===== src/rtl/steer_pkg.sv =====
// Shared types and constants for the four-destination steering arbiter.
package steer_pkg;

  localparam int NDST = 4;

  typedef enum logic [1:0] {
    IDLE  = 2'd0,
    STEER = 2'd1,
    ACK   = 2'd2,
    DRAIN = 2'd3
  } state_t;

  localparam logic [NDST-1:0] STEER_NULL = 4'b0000;
  localparam logic [NDST-1:0] STEER_S    = 4'b0001;
  localparam logic [NDST-1:0] STEER_T    = 4'b0010;
  localparam logic [NDST-1:0] STEER_U    = 4'b0100;
  localparam logic [NDST-1:0] STEER_V    = 4'b1000;

  function automatic logic [NDST-1:0] onehot(input logic [1:0] idx);
    case (idx)
      2'd0:    onehot = STEER_S;
      2'd1:    onehot = STEER_T;
      2'd2:    onehot = STEER_U;
      default: onehot = STEER_V;
    endcase
  endfunction

endpackage


===== src/rtl/steer_arb4_rr_pick4.sv =====
// Rotating-priority pick over four destinations, starting at ptr; purely combinational.
module rr_pick4
  import steer_pkg::*;
(
  input  logic [1:0]      ptr,
  input  logic [NDST-1:0] mask,
  input  logic [NDST-1:0] rdy,
  input  logic            mode,
  output logic [1:0]      sel,
  output logic            valid
);

  logic [1:0] w_idx;
  logic       w_found_m;
  logic       w_found_r;

  // The first masked slot is always the candidate; mode 1 moves on to the first ready one.
  always_comb begin
    sel       = ptr;
    valid     = 1'b0;
    w_idx     = ptr;
    w_found_m = 1'b0;
    w_found_r = 1'b0;
    for (int k = 0; k < NDST; k++) begin
      w_idx = ptr + 2'(k);
      if (mask[w_idx]) begin
        if (!w_found_m) begin
          w_found_m = 1'b1;
          sel       = w_idx;
          valid     = rdy[w_idx];
        end
        if (mode && rdy[w_idx] && !w_found_r) begin
          w_found_r = 1'b1;
          sel       = w_idx;
          valid     = 1'b1;
        end
      end
    end
  end

endmodule


===== src/rtl/steer_arb4.sv =====
// Four-phase steering arbiter: routes complete input words to one of four
// destination buffers in rotating order and acknowledges the input side.
//
//   state | meaning
//   IDLE  | choosing next destination, waiting for a complete input word
//   STEER | word steered to cur_dst, waiting for that buffer to complete
//   ACK   | steer_done raised, waiting for the input NULL wavefront
//   DRAIN | steer released, waiting for the destination buffer to go NULL
module steer_arb4
  import steer_pkg::*;
(
  input  logic            clk,
  input  logic            init_n,
  input  logic            in_comp,
  input  logic [NDST-1:0] dst_rdy,
  input  logic [NDST-1:0] dst_comp,
  input  logic [NDST-1:0] dst_mask,
  input  logic            mode,
  output logic [NDST-1:0] steer,
  output logic            steer_done,
  output logic [1:0]      cur_dst,
  output logic            busy,
  output logic [15:0]     word_cnt,
  output logic            err
);

  state_t          r_state, w_state_nxt;
  logic [1:0]      r_ptr, w_ptr_nxt;
  logic [1:0]      r_cur, w_cur_nxt;
  logic [NDST-1:0] r_steer, w_steer_nxt;
  logic            r_done, w_done_nxt;
  logic            r_busy, w_busy_nxt;
  logic            r_err, w_err_nxt;
  logic [15:0]     r_word_cnt, w_cnt_nxt;
  logic [1:0]      w_sel;
  logic            w_valid;
  logic [NDST-1:0] w_other;

  rr_pick4 u_pick (
    .ptr   (r_ptr),
    .mask  (dst_mask),
    .rdy   (dst_rdy),
    .mode  (mode),
    .sel   (w_sel),
    .valid (w_valid)
  );

  always_ff @(posedge clk or negedge init_n) begin
    if (!init_n) begin
      r_state    <= IDLE;
      r_ptr      <= 2'd0;
      r_cur      <= 2'd0;
      r_steer    <= STEER_NULL;
      r_done     <= 1'b0;
      r_busy     <= 1'b0;
      r_err      <= 1'b0;
      r_word_cnt <= 16'd0;
    end else begin
      r_state    <= w_state_nxt;
      r_ptr      <= w_ptr_nxt;
      r_cur      <= w_cur_nxt;
      r_steer    <= w_steer_nxt;
      r_done     <= w_done_nxt;
      r_busy     <= w_busy_nxt;
      r_err      <= w_err_nxt;
      r_word_cnt <= w_cnt_nxt;
    end
  end

  always_comb begin
    w_state_nxt = r_state;
    w_ptr_nxt   = r_ptr;
    w_cur_nxt   = r_cur;
    w_steer_nxt = r_steer;
    w_done_nxt  = r_done;
    w_err_nxt   = r_err;
    w_cnt_nxt   = r_word_cnt;
    w_other     = dst_comp & ~onehot(r_cur);
    case (r_state)
      IDLE: begin
        // Mask/mode are only sampled here, so mid-word changes cannot redirect a word.
        w_cur_nxt = w_sel;
        if (in_comp && w_valid) begin
          w_state_nxt = STEER;
          w_steer_nxt = onehot(w_sel);
        end
      end
      STEER: begin
        if (|w_other) w_err_nxt = 1'b1;
        if (!in_comp) begin
          w_err_nxt = 1'b1;
        end else if (dst_comp[r_cur]) begin
          w_state_nxt = ACK;
          w_done_nxt  = 1'b1;
        end
      end
      ACK: begin
        if (|w_other) w_err_nxt = 1'b1;
        if (!in_comp) begin
          w_state_nxt = DRAIN;
          w_steer_nxt = STEER_NULL;
        end
      end
      DRAIN: begin
        if (!dst_comp[r_cur]) begin
          w_state_nxt = IDLE;
          w_done_nxt  = 1'b0;
          w_ptr_nxt   = r_cur + 2'd1;
          w_cnt_nxt   = r_word_cnt + 16'd1;
        end
      end
      default: begin
        w_state_nxt = IDLE;
        w_steer_nxt = STEER_NULL;
        w_done_nxt  = 1'b0;
      end
    endcase
    w_busy_nxt = (w_state_nxt != IDLE);
  end

  assign steer      = r_steer;
  assign steer_done = r_done;
  assign cur_dst    = r_cur;
  assign busy       = r_busy;
  assign word_cnt   = r_word_cnt;
  assign err        = r_err;

endmodule


===== config.mk =====
export PLATFORM = ihp-sg13g2
export DESIGN_NAME = steer_arb4
export DESIGN_NICKNAME = d
export VERILOG_FILES = /design/src/rtl/steer_pkg.sv /design/src/rtl/steer_arb4_rr_pick4.sv /design/src/rtl/steer_arb4.sv
export SDC_FILE = /design/constraint.sdc
export NUM_CORES = 1
export LEC_CHECK = 0
export BUFFER_PORTS_ARGS = -buffer_cell sg13g2_buf_4
export CELL_PAD_IN_SITES_DETAIL_PLACEMENT = 2
export CELL_PAD_IN_SITES_GLOBAL_PLACEMENT = 2
export CORE_AREA = 24 24 103 137
export CTS_CLUSTER_SIZE = 4
export DETAILED_ROUTE_END_ITERATION = 8
export DIE_AREA = 0 0 127 161
export PLACE_DENSITY_LB_ADDON = 0.1
export SYNTH_ARGS = -nofsm -noshare
export SYNTH_HDL_FRONTEND = slang
export SYNTH_SLANG_ARGS = --single-unit

===== constraint.sdc =====
create_clock -name clk -period 2.5 [get_ports clk]
set_clock_uncertainty 0.2 [all_clocks]
set_input_delay 0.625 -clock clk [delete_from_list [all_inputs] [get_ports clk]]
set_output_delay 0.625 -clock clk [all_outputs]
set_load 0.03 [all_outputs]

==> metrics.txt, run 1 <==
IO Port Bufs=40; post-synthesis compound-gate area fraction=0.107; hold crit path type=reg -> reg; vias in the first global route=1663; Ports=41; number of distinct library cells after synthesis=33; GRT overflow=0; FILL cells=559; Multi-input gate area=1770 um2; Final min period=2040 ps; Die X=127 um; Die Height=161 um; CTS Buffer Depth=2; Slew Viols, Final=0; largest net degree at the start of global routing=9; xor/xnor share of the synthesized area=0.0736; Tapcells=0; gr usage total=0.0540; Hold-fix buffers, CTS=0; clk sink count=29; CTS H-Tree Depth=3; DPL Wire Length=6450 um; commonest non-fill, non-tap cell in the layout=buf_4; GP Congestion=0.519; CTS Buf Count=9; Post-DRT Antenna Nets=0; Crit Path Class=in -> reg; worst-skew pair later-pin latency=220 ps; main combinational cell family by area after synthesis=simple AND/OR/NAND/NOR gates; CTS tree=done; crit end category=flip-flop; fmax=489 MHz; pin slew with the least headroom to its limit=259 ps; Nets=262; first-pass GRT wire length=12100 um; most frequent cells in the layout=49 x buf_4, 29 x dfrbpq_1, 17 x nand2_1; Worst Path Arrival=1940 ps; Max-Cap Viols=0; post-CTS sizing=0; leak pwr=303 nW; Hold Path Depth=2; mux cell area share after synthesis=0.140; drt drc=0; cell depth of the worst flop-to-flop path=9; via count=1571; RSZ-0062 raised after global routing=no; register area=1420 um2; die area=20400 um2; Slew HR=0.897; Cell Area, Placed=3900 um2; max-fanout violation count=0; Vias per Instance=6.36; Mean Syn Cell Area=17.5 um2; core area=8630 um2; syn_nets=207; Seq/Total Area, Yosys=0.424; ant diodes=0; Rows=29; Routed WL per cell=31.5 um; postcts setup bufs=0; number of synthesized register bits=29; DR pass1 iterations=4; synthesized instance count=191; simple-gate share of the synthesized area=0.209; PwrDens=501 nW/um2; final WL=7770 um; post-route cell area=4050 um2; Hold Vio Cnt, Final=0; status=completed; clock slew at reported path FFs=30 ps; share of layout cells above drive strength 1=0.223; Clock Tree Root=buf_4; VDD IR max=0.00211 V; final setup TNS=0 ps; Worst Setup Start Kind=input port; # setup viols final=0; initial drt markers=76; yosys warns=1; Tcrit/Tclk final=0.818; CP required=2400 ps; Syn-to-layout area delta=20.9%; Slowest-stage cell, CP=mux4_1; initial antenna violation count=0; crit-path max cell delay=270 ps; Initial Util=0.388; sequence of cells on the critical path=buf_4 > mux4_1 > nor2_2 > nand2_2 > nor4_2 > nand4_1 > or2_1 > xnor2_1; crit path max fanout=4; Mapped Area=3350 um2
-- worst max-delay path, delay by kind of cell --
family	cells	cell delay, ps
and+or+nand+nor	5	890
muxes	1	270
buffers and inverters	1	60
xor gates and xnor gates	1	100
-- per-stage QoR --
stage,utilization,instances,worst slack [ps],hold WS [ps],power (mW)
after floorplan,-,191,541,103,1.55
after global placement,0.452,235,283,74.8,1.76
after detailed placement,0.452,235,209,95.8,1.80
after CTS,0.470,247,440,107,2.05
after global routing,0.470,247,338,118,2.16
final,0.470,247,455,100,2.03
-- sequential cells by signal, summed over array words and instances (netlist names) --
register,cells
busy,1
r_ptr,2
err,1
word_cnt,16
r_state,2
steer,4
steer_done,1
cur_dst,2
-- power by group --
part | switching, mW | internal [mW]
logic | 0.475 | 0.436
registers | 0.0860 | 0.790
clock network | 0.110 | 0.135
total | 0.671 | 1.36
-- cells in the mapped netlist --
| cell | n | area [um2] |
|---|---|---|
| a21o_1 | 6 | 76.2 |
| a21oi_1 | 9 | 81.6 |
| a21oi_2 | 1 | 14.5 |
| a221oi_1 | 1 | 14.5 |
| a22oi_1 | 4 | 43.4 |
| and2_1 | 4 | 36.3 |
| and3_1 | 1 | 12.7 |
| and4_1 | 1 | 14.5 |
| buf_1 | 3 | 21.8 |
| buf_16 | 1 | 45.4 |
| buf_2 | 2 | 18.1 |
| buf_8 | 1 | 23.6 |
| dfrbpq_1 | 29 | 1420 |
| inv_1 | 9 | 49.0 |
| mux2_1 | 10 | 181 |
| mux2_2 | 1 | 20.0 |
| mux4_1 | 7 | 267 |
| nand2_1 | 17 | 123 |
| nand2_2 | 1 | 10.9 |
| nand2b_1 | 5 | 45.4 |
| nand3_1 | 12 | 109 |
| nand3b_1 | 4 | 50.8 |
| nand4_1 | 6 | 65.3 |
| nor2_1 | 6 | 43.5 |
| nor2_2 | 1 | 10.9 |
| nor2b_1 | 8 | 72.6 |
| nor3_1 | 4 | 36.3 |
| nor4_1 | 1 | 10.9 |
| nor4_2 | 1 | 21.8 |
| o21ai_1 | 14 | 127 |
| or2_1 | 4 | 36.3 |
| xnor2_1 | 11 | 160 |
| xor2_1 | 6 | 87.1 |
-- path summary, 6_finish.rpt --
path                                      to  slack, ps         from
worst min register to register      steer[2]        100     steer[2]
worst max-delay path            word_cnt[15]        460  dst_comp[3]
min in group asynchronous           steer[0]        420       init_n
worst min-delay path                steer[2]        100     steer[2]
max in group asynchronous           r_ptr[0]       1210       init_n
worst max register to register      steer[0]        480     r_ptr[0]
-- routing by layer --
layer / vias up / global-route usage / wire [um]
Metal1: 822 / - / -
Metal2: 724 / 0.164 / 5020
Metal3: 25 / 0.0631 / 2640
Metal4: 0 / 0 / 115
Metal5: - / 0 / 0
-- cell type report --
type	instances	share of cell area
Clock buffer	9	0.0322
Sequential cell	29	0.351
Inverter	9	0.0121
Timing Repair Buffer	51	0.163
Clock inverter	3	0.00403
Multi-Input combinational cell	146	0.438
-- cell families after synthesis --
logic type             Yosys count
AO/OA/AOI/OAI                   35
XOR/XNOR                        17
buffers and inverters           16
flip-flops                      29
multiplexers                    18
AND/OR/NAND/NOR                 76
Note: power is estimated with default switching activity, not from simulation.
==> run 2, diff against run 1 <==
--- a/config.mk
+++ b/config.mk
@@ -8,10 +8,10 @@
 export BUFFER_PORTS_ARGS = -buffer_cell sg13g2_buf_4
 export CELL_PAD_IN_SITES_DETAIL_PLACEMENT = 2
 export CELL_PAD_IN_SITES_GLOBAL_PLACEMENT = 2
-export CORE_AREA = 24 24 103 137
+export CORE_AREA = 24 24 111 148
 export CTS_CLUSTER_SIZE = 4
 export DETAILED_ROUTE_END_ITERATION = 8
-export DIE_AREA = 0 0 127 161
+export DIE_AREA = 0 0 135 172
 export PLACE_DENSITY_LB_ADDON = 0.1
 export SYNTH_ARGS = -nofsm -noshare
 export SYNTH_HDL_FRONTEND = slang
==> constraint.sdc (replaced) <==
create_clock -name clk -period 1.7 [get_ports clk]
set_clock_uncertainty 0.2 [all_clocks]
set_input_delay 0.425 -clock clk [delete_from_list [all_inputs] [get_ports clk]]
set_output_delay 0.425 -clock clk [all_outputs]
set_load 0.03 [all_outputs]
==> run 2 against run 1 <==
The flow now finishes with violations (negative setup slack). Setup slack lost 540 ps. Total power grew 65%. Via count grew 12%. First-iteration DRC count grew 2.6%. Register-to-register slack lost 570 ps. Routed wire length grew 14%.
==> metrics.txt, run 2 (same netlist as run 1, synthesis figures left out) <==
Syn-to-layout area delta=35.6%; Placed Cells=276 (+17%); most frequent cells in the layout=56 x buf_1, 50 x buf_4, 26 x dfrbpq_1; Die Height=172 um (+6.8%); Core Util, Final=0.432 (-0.0370); sequence of cells on the critical path=buf_8 > buf_1 > mux4_1 > nand2_2 > nand4_1 > buf_2 > a21o_1 > and3_1 > o21ai_1 > o21ai_1; GP Congestion=0.508 (-2.2%); largest net degree at the start of global routing=9 (unchanged); Slew Viols, Final=0 (unchanged); clk sink count=29 (unchanged); Ports=41 (unchanged); DPL Wire Length=7220 um (+12%); failing checks=negative setup slack; Post-DRT Antenna Nets=0 (unchanged); Rows=32 (+10%); slack of the critical path=-87.6 ps (-543 ps); Multi-input gate area=1810 um2 (+1.8%); crit-path max cell delay=270 ps (about the same); Initial Util=0.319 (-0.0695); Hold Vio Cnt, Final=0 (unchanged); Max-Cap Viols=0 (unchanged); Worst Setup Start Kind=flip-flop; Nets=316 (+21%); Worst Path Arrival=1690 ps (-250 ps); ant diodes=0 (unchanged); Final min period=1790 ps; CTS Buf Count=9 (unchanged); initial drt markers=78 (+2.6%); max-fanout violation count=0 (unchanged); delay-heaviest family, CP=compound AO/OA/AOI/OAI gates; via count=1758 (+12%); vias in the first global route=1963 (+18%); FILL cells=705 (+26%); hold crit path type=reg -> reg; CTS tree=done; Slowest-stage cell, CP=mux4_1; CP bufs+invs=3 (+2); final WL=8820 um (+14%); PwrDens=737 nW/um2 (+47%); initial antenna violation count=0 (unchanged); clock slew at reported path FFs=40 ps (about the same); Hold-fix buffers, CTS=0 (unchanged); Die X=135 um (+6.3%); RSZ-0062 raised after global routing=yes; core area=10500 um2 (+22%); Vias per Instance=5.84 (-8.2%); register area=1430 um2 (+0.38%); VDD IR max=0.00810 V (+280%); fmax=559 MHz; gr usage total=0.0554 (+0.00149); # setup viols final=7 (+7); crit end category=flip-flop; status=complete, but fails checks; DR pass1 iterations=4 (unchanged); CP required=1600 ps (-800 ps); Slew HR=0.895 (-0.00176); CTS H-Tree Depth=3 (unchanged); drt drc=0 (unchanged); crit path max fanout=5 (+1); Clock Tree Root=buf_4; worst-skew pair later-pin latency=220 ps (about the same); pin slew with the least headroom to its limit=264 ps (+4.42 ps); leak pwr=394 nW (+30%); Crit Path Class=reg -> reg; Most common cell on crit path=o21ai_1; CTS Buffer Depth=2 (unchanged); Final Power=3.35 mW (+65%); IO Port Bufs=40 (unchanged); first-pass GRT wire length=13900 um (+15%); share of layout cells above drive strength 1=0.243 (+0.0199); die area=23200 um2 (+14%); max reg flops=16 (unchanged); Tapcells=0 (unchanged); Tcrit/Tclk final=1.05; fin cells=301 (+22%); GRT overflow=0 (unchanged); commonest non-fill, non-tap cell in the layout=buf_1; Routed WL per cell=29.3 um (-6.9%)
[run 2: path summary, 6_finish.rpt]
| check | startpoint | endpoint | slack (ps) | cells past startpoint |
|---|---|---|---|---|
| setup / recovery | r_ptr[0] | steer[0] | -90 | 10 |
| setup reg to reg | r_ptr[0] | steer[0] | -90 | 10 |
| hold reg to reg | word_cnt[15] | word_cnt[15] | 80 | 1 |
| max in group asynchronous | init_n | word_cnt[9] | 810 | 2 |
| hold / removal | word_cnt[15] | word_cnt[15] | 80 | 1 |
| min in group asynchronous | init_n | word_cnt[7] | 200 | 1 |
[run 2: routing by layer]
layer | GRT usage | routed length, um | vias to the layer above
Metal1 | - | - | 936
Metal2 | 0.161 | 5640 | 807
Metal3 | 0.0713 | 3130 | 15
Metal4 | 0 | 56 | 0
Metal5 | 0 | 0 | -
[run 2: layout make-up]
| class | count | share of cell area |
|---|---|---|
| multi-input cells | 146 | 0.397 |
| flip-flops and latches | 29 | 0.314 |
| repair buffers | 105 | 0.246 |
| clock buffers | 9 | 0.0287 |
| inverters | 9 | 0.0108 |
| clock inverters | 3 | 0.00359 |
[run 2: per-stage QoR]
stage	hold WS (ps)	instance area, um2	worst slack, ps	TNS, ps
2_1_floorplan	103	3350	3.53	0
3_3_place_gp	73.2	4260	-194	-1520
3_5_place_dp	77.3	4260	-278	-2300
4_1_cts	90.4	4510	-51.1	-146
5_1_grt	108	4550	-168	-1090
6_report	83.3	4550	-87.6	-409
[run 2: where the power goes]
group          switching [mW]  internal, mW
sequential              0.108          1.17
clock                   0.178         0.199
combinational           0.835         0.863
total                    1.12          2.23
[run 2: what timing repair did]
item	in CTS	in global routing
setup endpoints to repair	8	9
gates resized for setup	9	3
pin swaps	13	13
setup buffers	11	5
==> run 3, diff against run 2 <==
--- a/config.mk
+++ b/config.mk
@@ -8,10 +8,12 @@
 export BUFFER_PORTS_ARGS = -buffer_cell sg13g2_buf_4
 export CELL_PAD_IN_SITES_DETAIL_PLACEMENT = 2
 export CELL_PAD_IN_SITES_GLOBAL_PLACEMENT = 2
-export CORE_AREA = 24 24 111 148
+export CORE_AREA = 24 24 109 146
+export CTS_BUF_LIST = sg13g2_buf_4 sg13g2_buf_8
+export CTS_CLUSTER_DIAMETER = 30
 export CTS_CLUSTER_SIZE = 4
 export DETAILED_ROUTE_END_ITERATION = 8
-export DIE_AREA = 0 0 135 172
+export DIE_AREA = 0 0 133 170
 export PLACE_DENSITY_LB_ADDON = 0.1
 export SYNTH_ARGS = -nofsm -noshare
 export SYNTH_HDL_FRONTEND = slang
==> run 3 against run 2 <==
The flow still finishes with violations (negative setup slack). Flip-flop and latch count did not move. Count of clock-buffer cells in the layout did not move. Critical path depth did not move. Sequential power barely moved. Critical endpoint is now steer[2].
==> metrics.txt, run 3 (same netlist as run 1, synthesis figures left out) <==
Tcrit/Tclk final=1.02 (-0.0308); Routed WL per cell=29.0 um (-1.1%); vias in the first global route=1890 (-3.7%); Clk pwr share=0.114 (+0.002); Psw=1.09 mW (-2.6%); Clock Tree Root=buf_4; RSZ-0062 raised after global routing=yes; crit path max fanout=8 (+3); Vias per Instance=5.81 (-0.51%); Rows=31 (-3.1%); commonest non-fill, non-tap cell in the layout=buf_1; switching portion of total power=0.331 (-0.00370); GRT overflow=0 (unchanged); GP Congestion=0.488 (-3.8%); slack of the critical path=-35.2 ps (+52.4 ps); post-route cell area=4510 um2 (-0.84%); failing checks=negative setup slack; hold crit path type=reg -> reg; Most common cell on crit path=o21ai_1; Post-DRT Antenna Nets=0 (unchanged); register area=1430 um2 (unchanged); Cell Area, Placed=4290 um2 (+0.68%); CP required=1590 ps (about the same); Slew HR=0.906 (+0.0111); ant diodes=0 (unchanged); fmax=576 MHz (+3.0%); Top Usage Layer GRT=Metal2; Slew Viols, Final=0 (unchanged); Metal4 Use GR=0 (unchanged); IO Port Bufs=40 (unchanged); combinational power share=0.498 (-0.009); share of layout cells above drive strength 1=0.226 (-0.0162); CTS H-Tree Depth=3 (unchanged); clk sink count=29 (unchanged); worst-skew pair later-pin latency=220 ps (about the same); Initial Util=0.337 (+0.0177); Nets=311 (-1.6%); Pint=2.21 mW (-0.96%); first-pass GRT wire length=13300 um (-4.4%); Worst Path Arrival=1630 ps (-60 ps); Max-Cap Viols=0 (unchanged); via count=1720 (-2.2%); drt drc=0 (unchanged); Worst Setup Start Kind=flip-flop; max reg flops=16 (unchanged); Metal3 Usage GRT=0.0635 (-0.00786); leak pwr=359 nW (-8.8%); clock slew at reported path FFs=40 ps (about the same); pin slew with the least headroom to its limit=236 ps (-27.8 ps); VDD IR max=0.00421 V (-48%); CTS Buffer Depth=2 (unchanged); Multi-input gate area=1790 um2 (-0.60%); final WL=8580 um (-2.8%); DR pass1 iterations=4 (unchanged); CTS Buf Count=9 (unchanged); max-fanout violation count=0 (unchanged); FILL cells=674 (-4.4%); Tapcells=0 (unchanged); crit end category=flip-flop; Crit Path Class=reg -> reg; gr usage total=0.0539 (-0.00153); part of the power in registers=0.388 (+0.007); crit-path max cell delay=260 ps (about the same); Ports=41 (unchanged); largest net degree at the start of global routing=9 (unchanged); Syn-to-layout area delta=34.5%; Die Height=170 um (-1.2%); Die X=133 um (-1.5%); Core Util, Final=0.453 (+0.0202); Final min period=1740 ps (-52.4 ps); most frequent cells in the layout=55 x buf_1, 49 x buf_4, 26 x dfrbpq_1; # setup viols final=3 (-4); sequence of cells on the critical path=buf_8 > mux4_1 > a22oi_1 > nand4_1 > buf_2 > a21o_1 > a21oi_2 > buf_1 > o21ai_1 > o21ai_1; Hold Vio Cnt, Final=0 (unchanged); DPL Wire Length=6970 um (-3.4%); Final Power=3.30 mW (-1.5%); Slowest-stage cell, CP=mux4_1; initial drt markers=104 (+33%); status=complete, but fails checks; core area=9960 um2 (-5.3%); PwrDens=732 nW/um2 (-0.68%); grt Metal2 use=0.165 (+0.00349); die area=22600 um2 (-2.6%); initial antenna violation count=0 (unchanged); CTS tree=done
[run 3: cell type report]
class / instances / share of cell area
clock buffer: 9 / 0.0290
clock inverter: 3 / 0.00362
inverter: 9 / 0.0109
multi-input combinational: 146 / 0.398
sequential: 29 / 0.316
timing repair buffer: 100 / 0.242
[run 3: worst paths after layout]
path,endpoint,depth (start not counted),start,slack (ps)
setup / recovery,steer[2],10,r_ptr[0],-40
hold / removal,word_cnt[15],1,word_cnt[15],90
setup reg to reg,steer[2],10,r_ptr[0],-40
hold reg to reg,word_cnt[15],1,word_cnt[15],90
max in group asynchronous,steer[1],2,init_n,790
min in group asynchronous,word_cnt[15],1,init_n,210
[run 3: timing repair]
item	4_1_cts	5_1_grt
hold buffers	0	0
pin swaps	3	8
gates resized for setup	4	4
setup buffers	3	5
endpoints found under the setup margin	6	8
[run 3: power groups by stage]
stage | Sequential (mW) | Combinational [mW] | Clock (mW)
detailed placement | 1.29 | 1.59 | 0
global placement | 1.28 | 1.54 | 0
finish | 1.28 | 1.64 | 0.377
global route | 1.30 | 1.81 | 0.415
CTS | 1.28 | 1.64 | 0.386
floorplan | 1.36 | 0.922 | 0
[run 3: through the flow]
stage	hold WS [ps]	setup WS, ps	instances	TNS, ps
2_1_floorplan	103	3.53	191	0
3_3_place_gp	76.1	-173	278	-1130
3_5_place_dp	83.2	-217	278	-1520
4_1_cts	95.9	-10.9	293	-22.0
5_1_grt	108	-125	296	-653
6_report	89.6	-35.2	296	-60.6
[run 3: critical path, delay by kind of cell, from the launching register on]
family          cells  cell delay [ps]
simple gates        1              130
buf+inv             3              280
compound gates      5              540
mux                 1              260
flops               1              190
[run 3: per-layer routing]
layer	up-vias	wire length [um]
Metal5	-	0
Metal1	923	-
Metal4	0	101
Metal3	18	2840
Metal2	779	5640
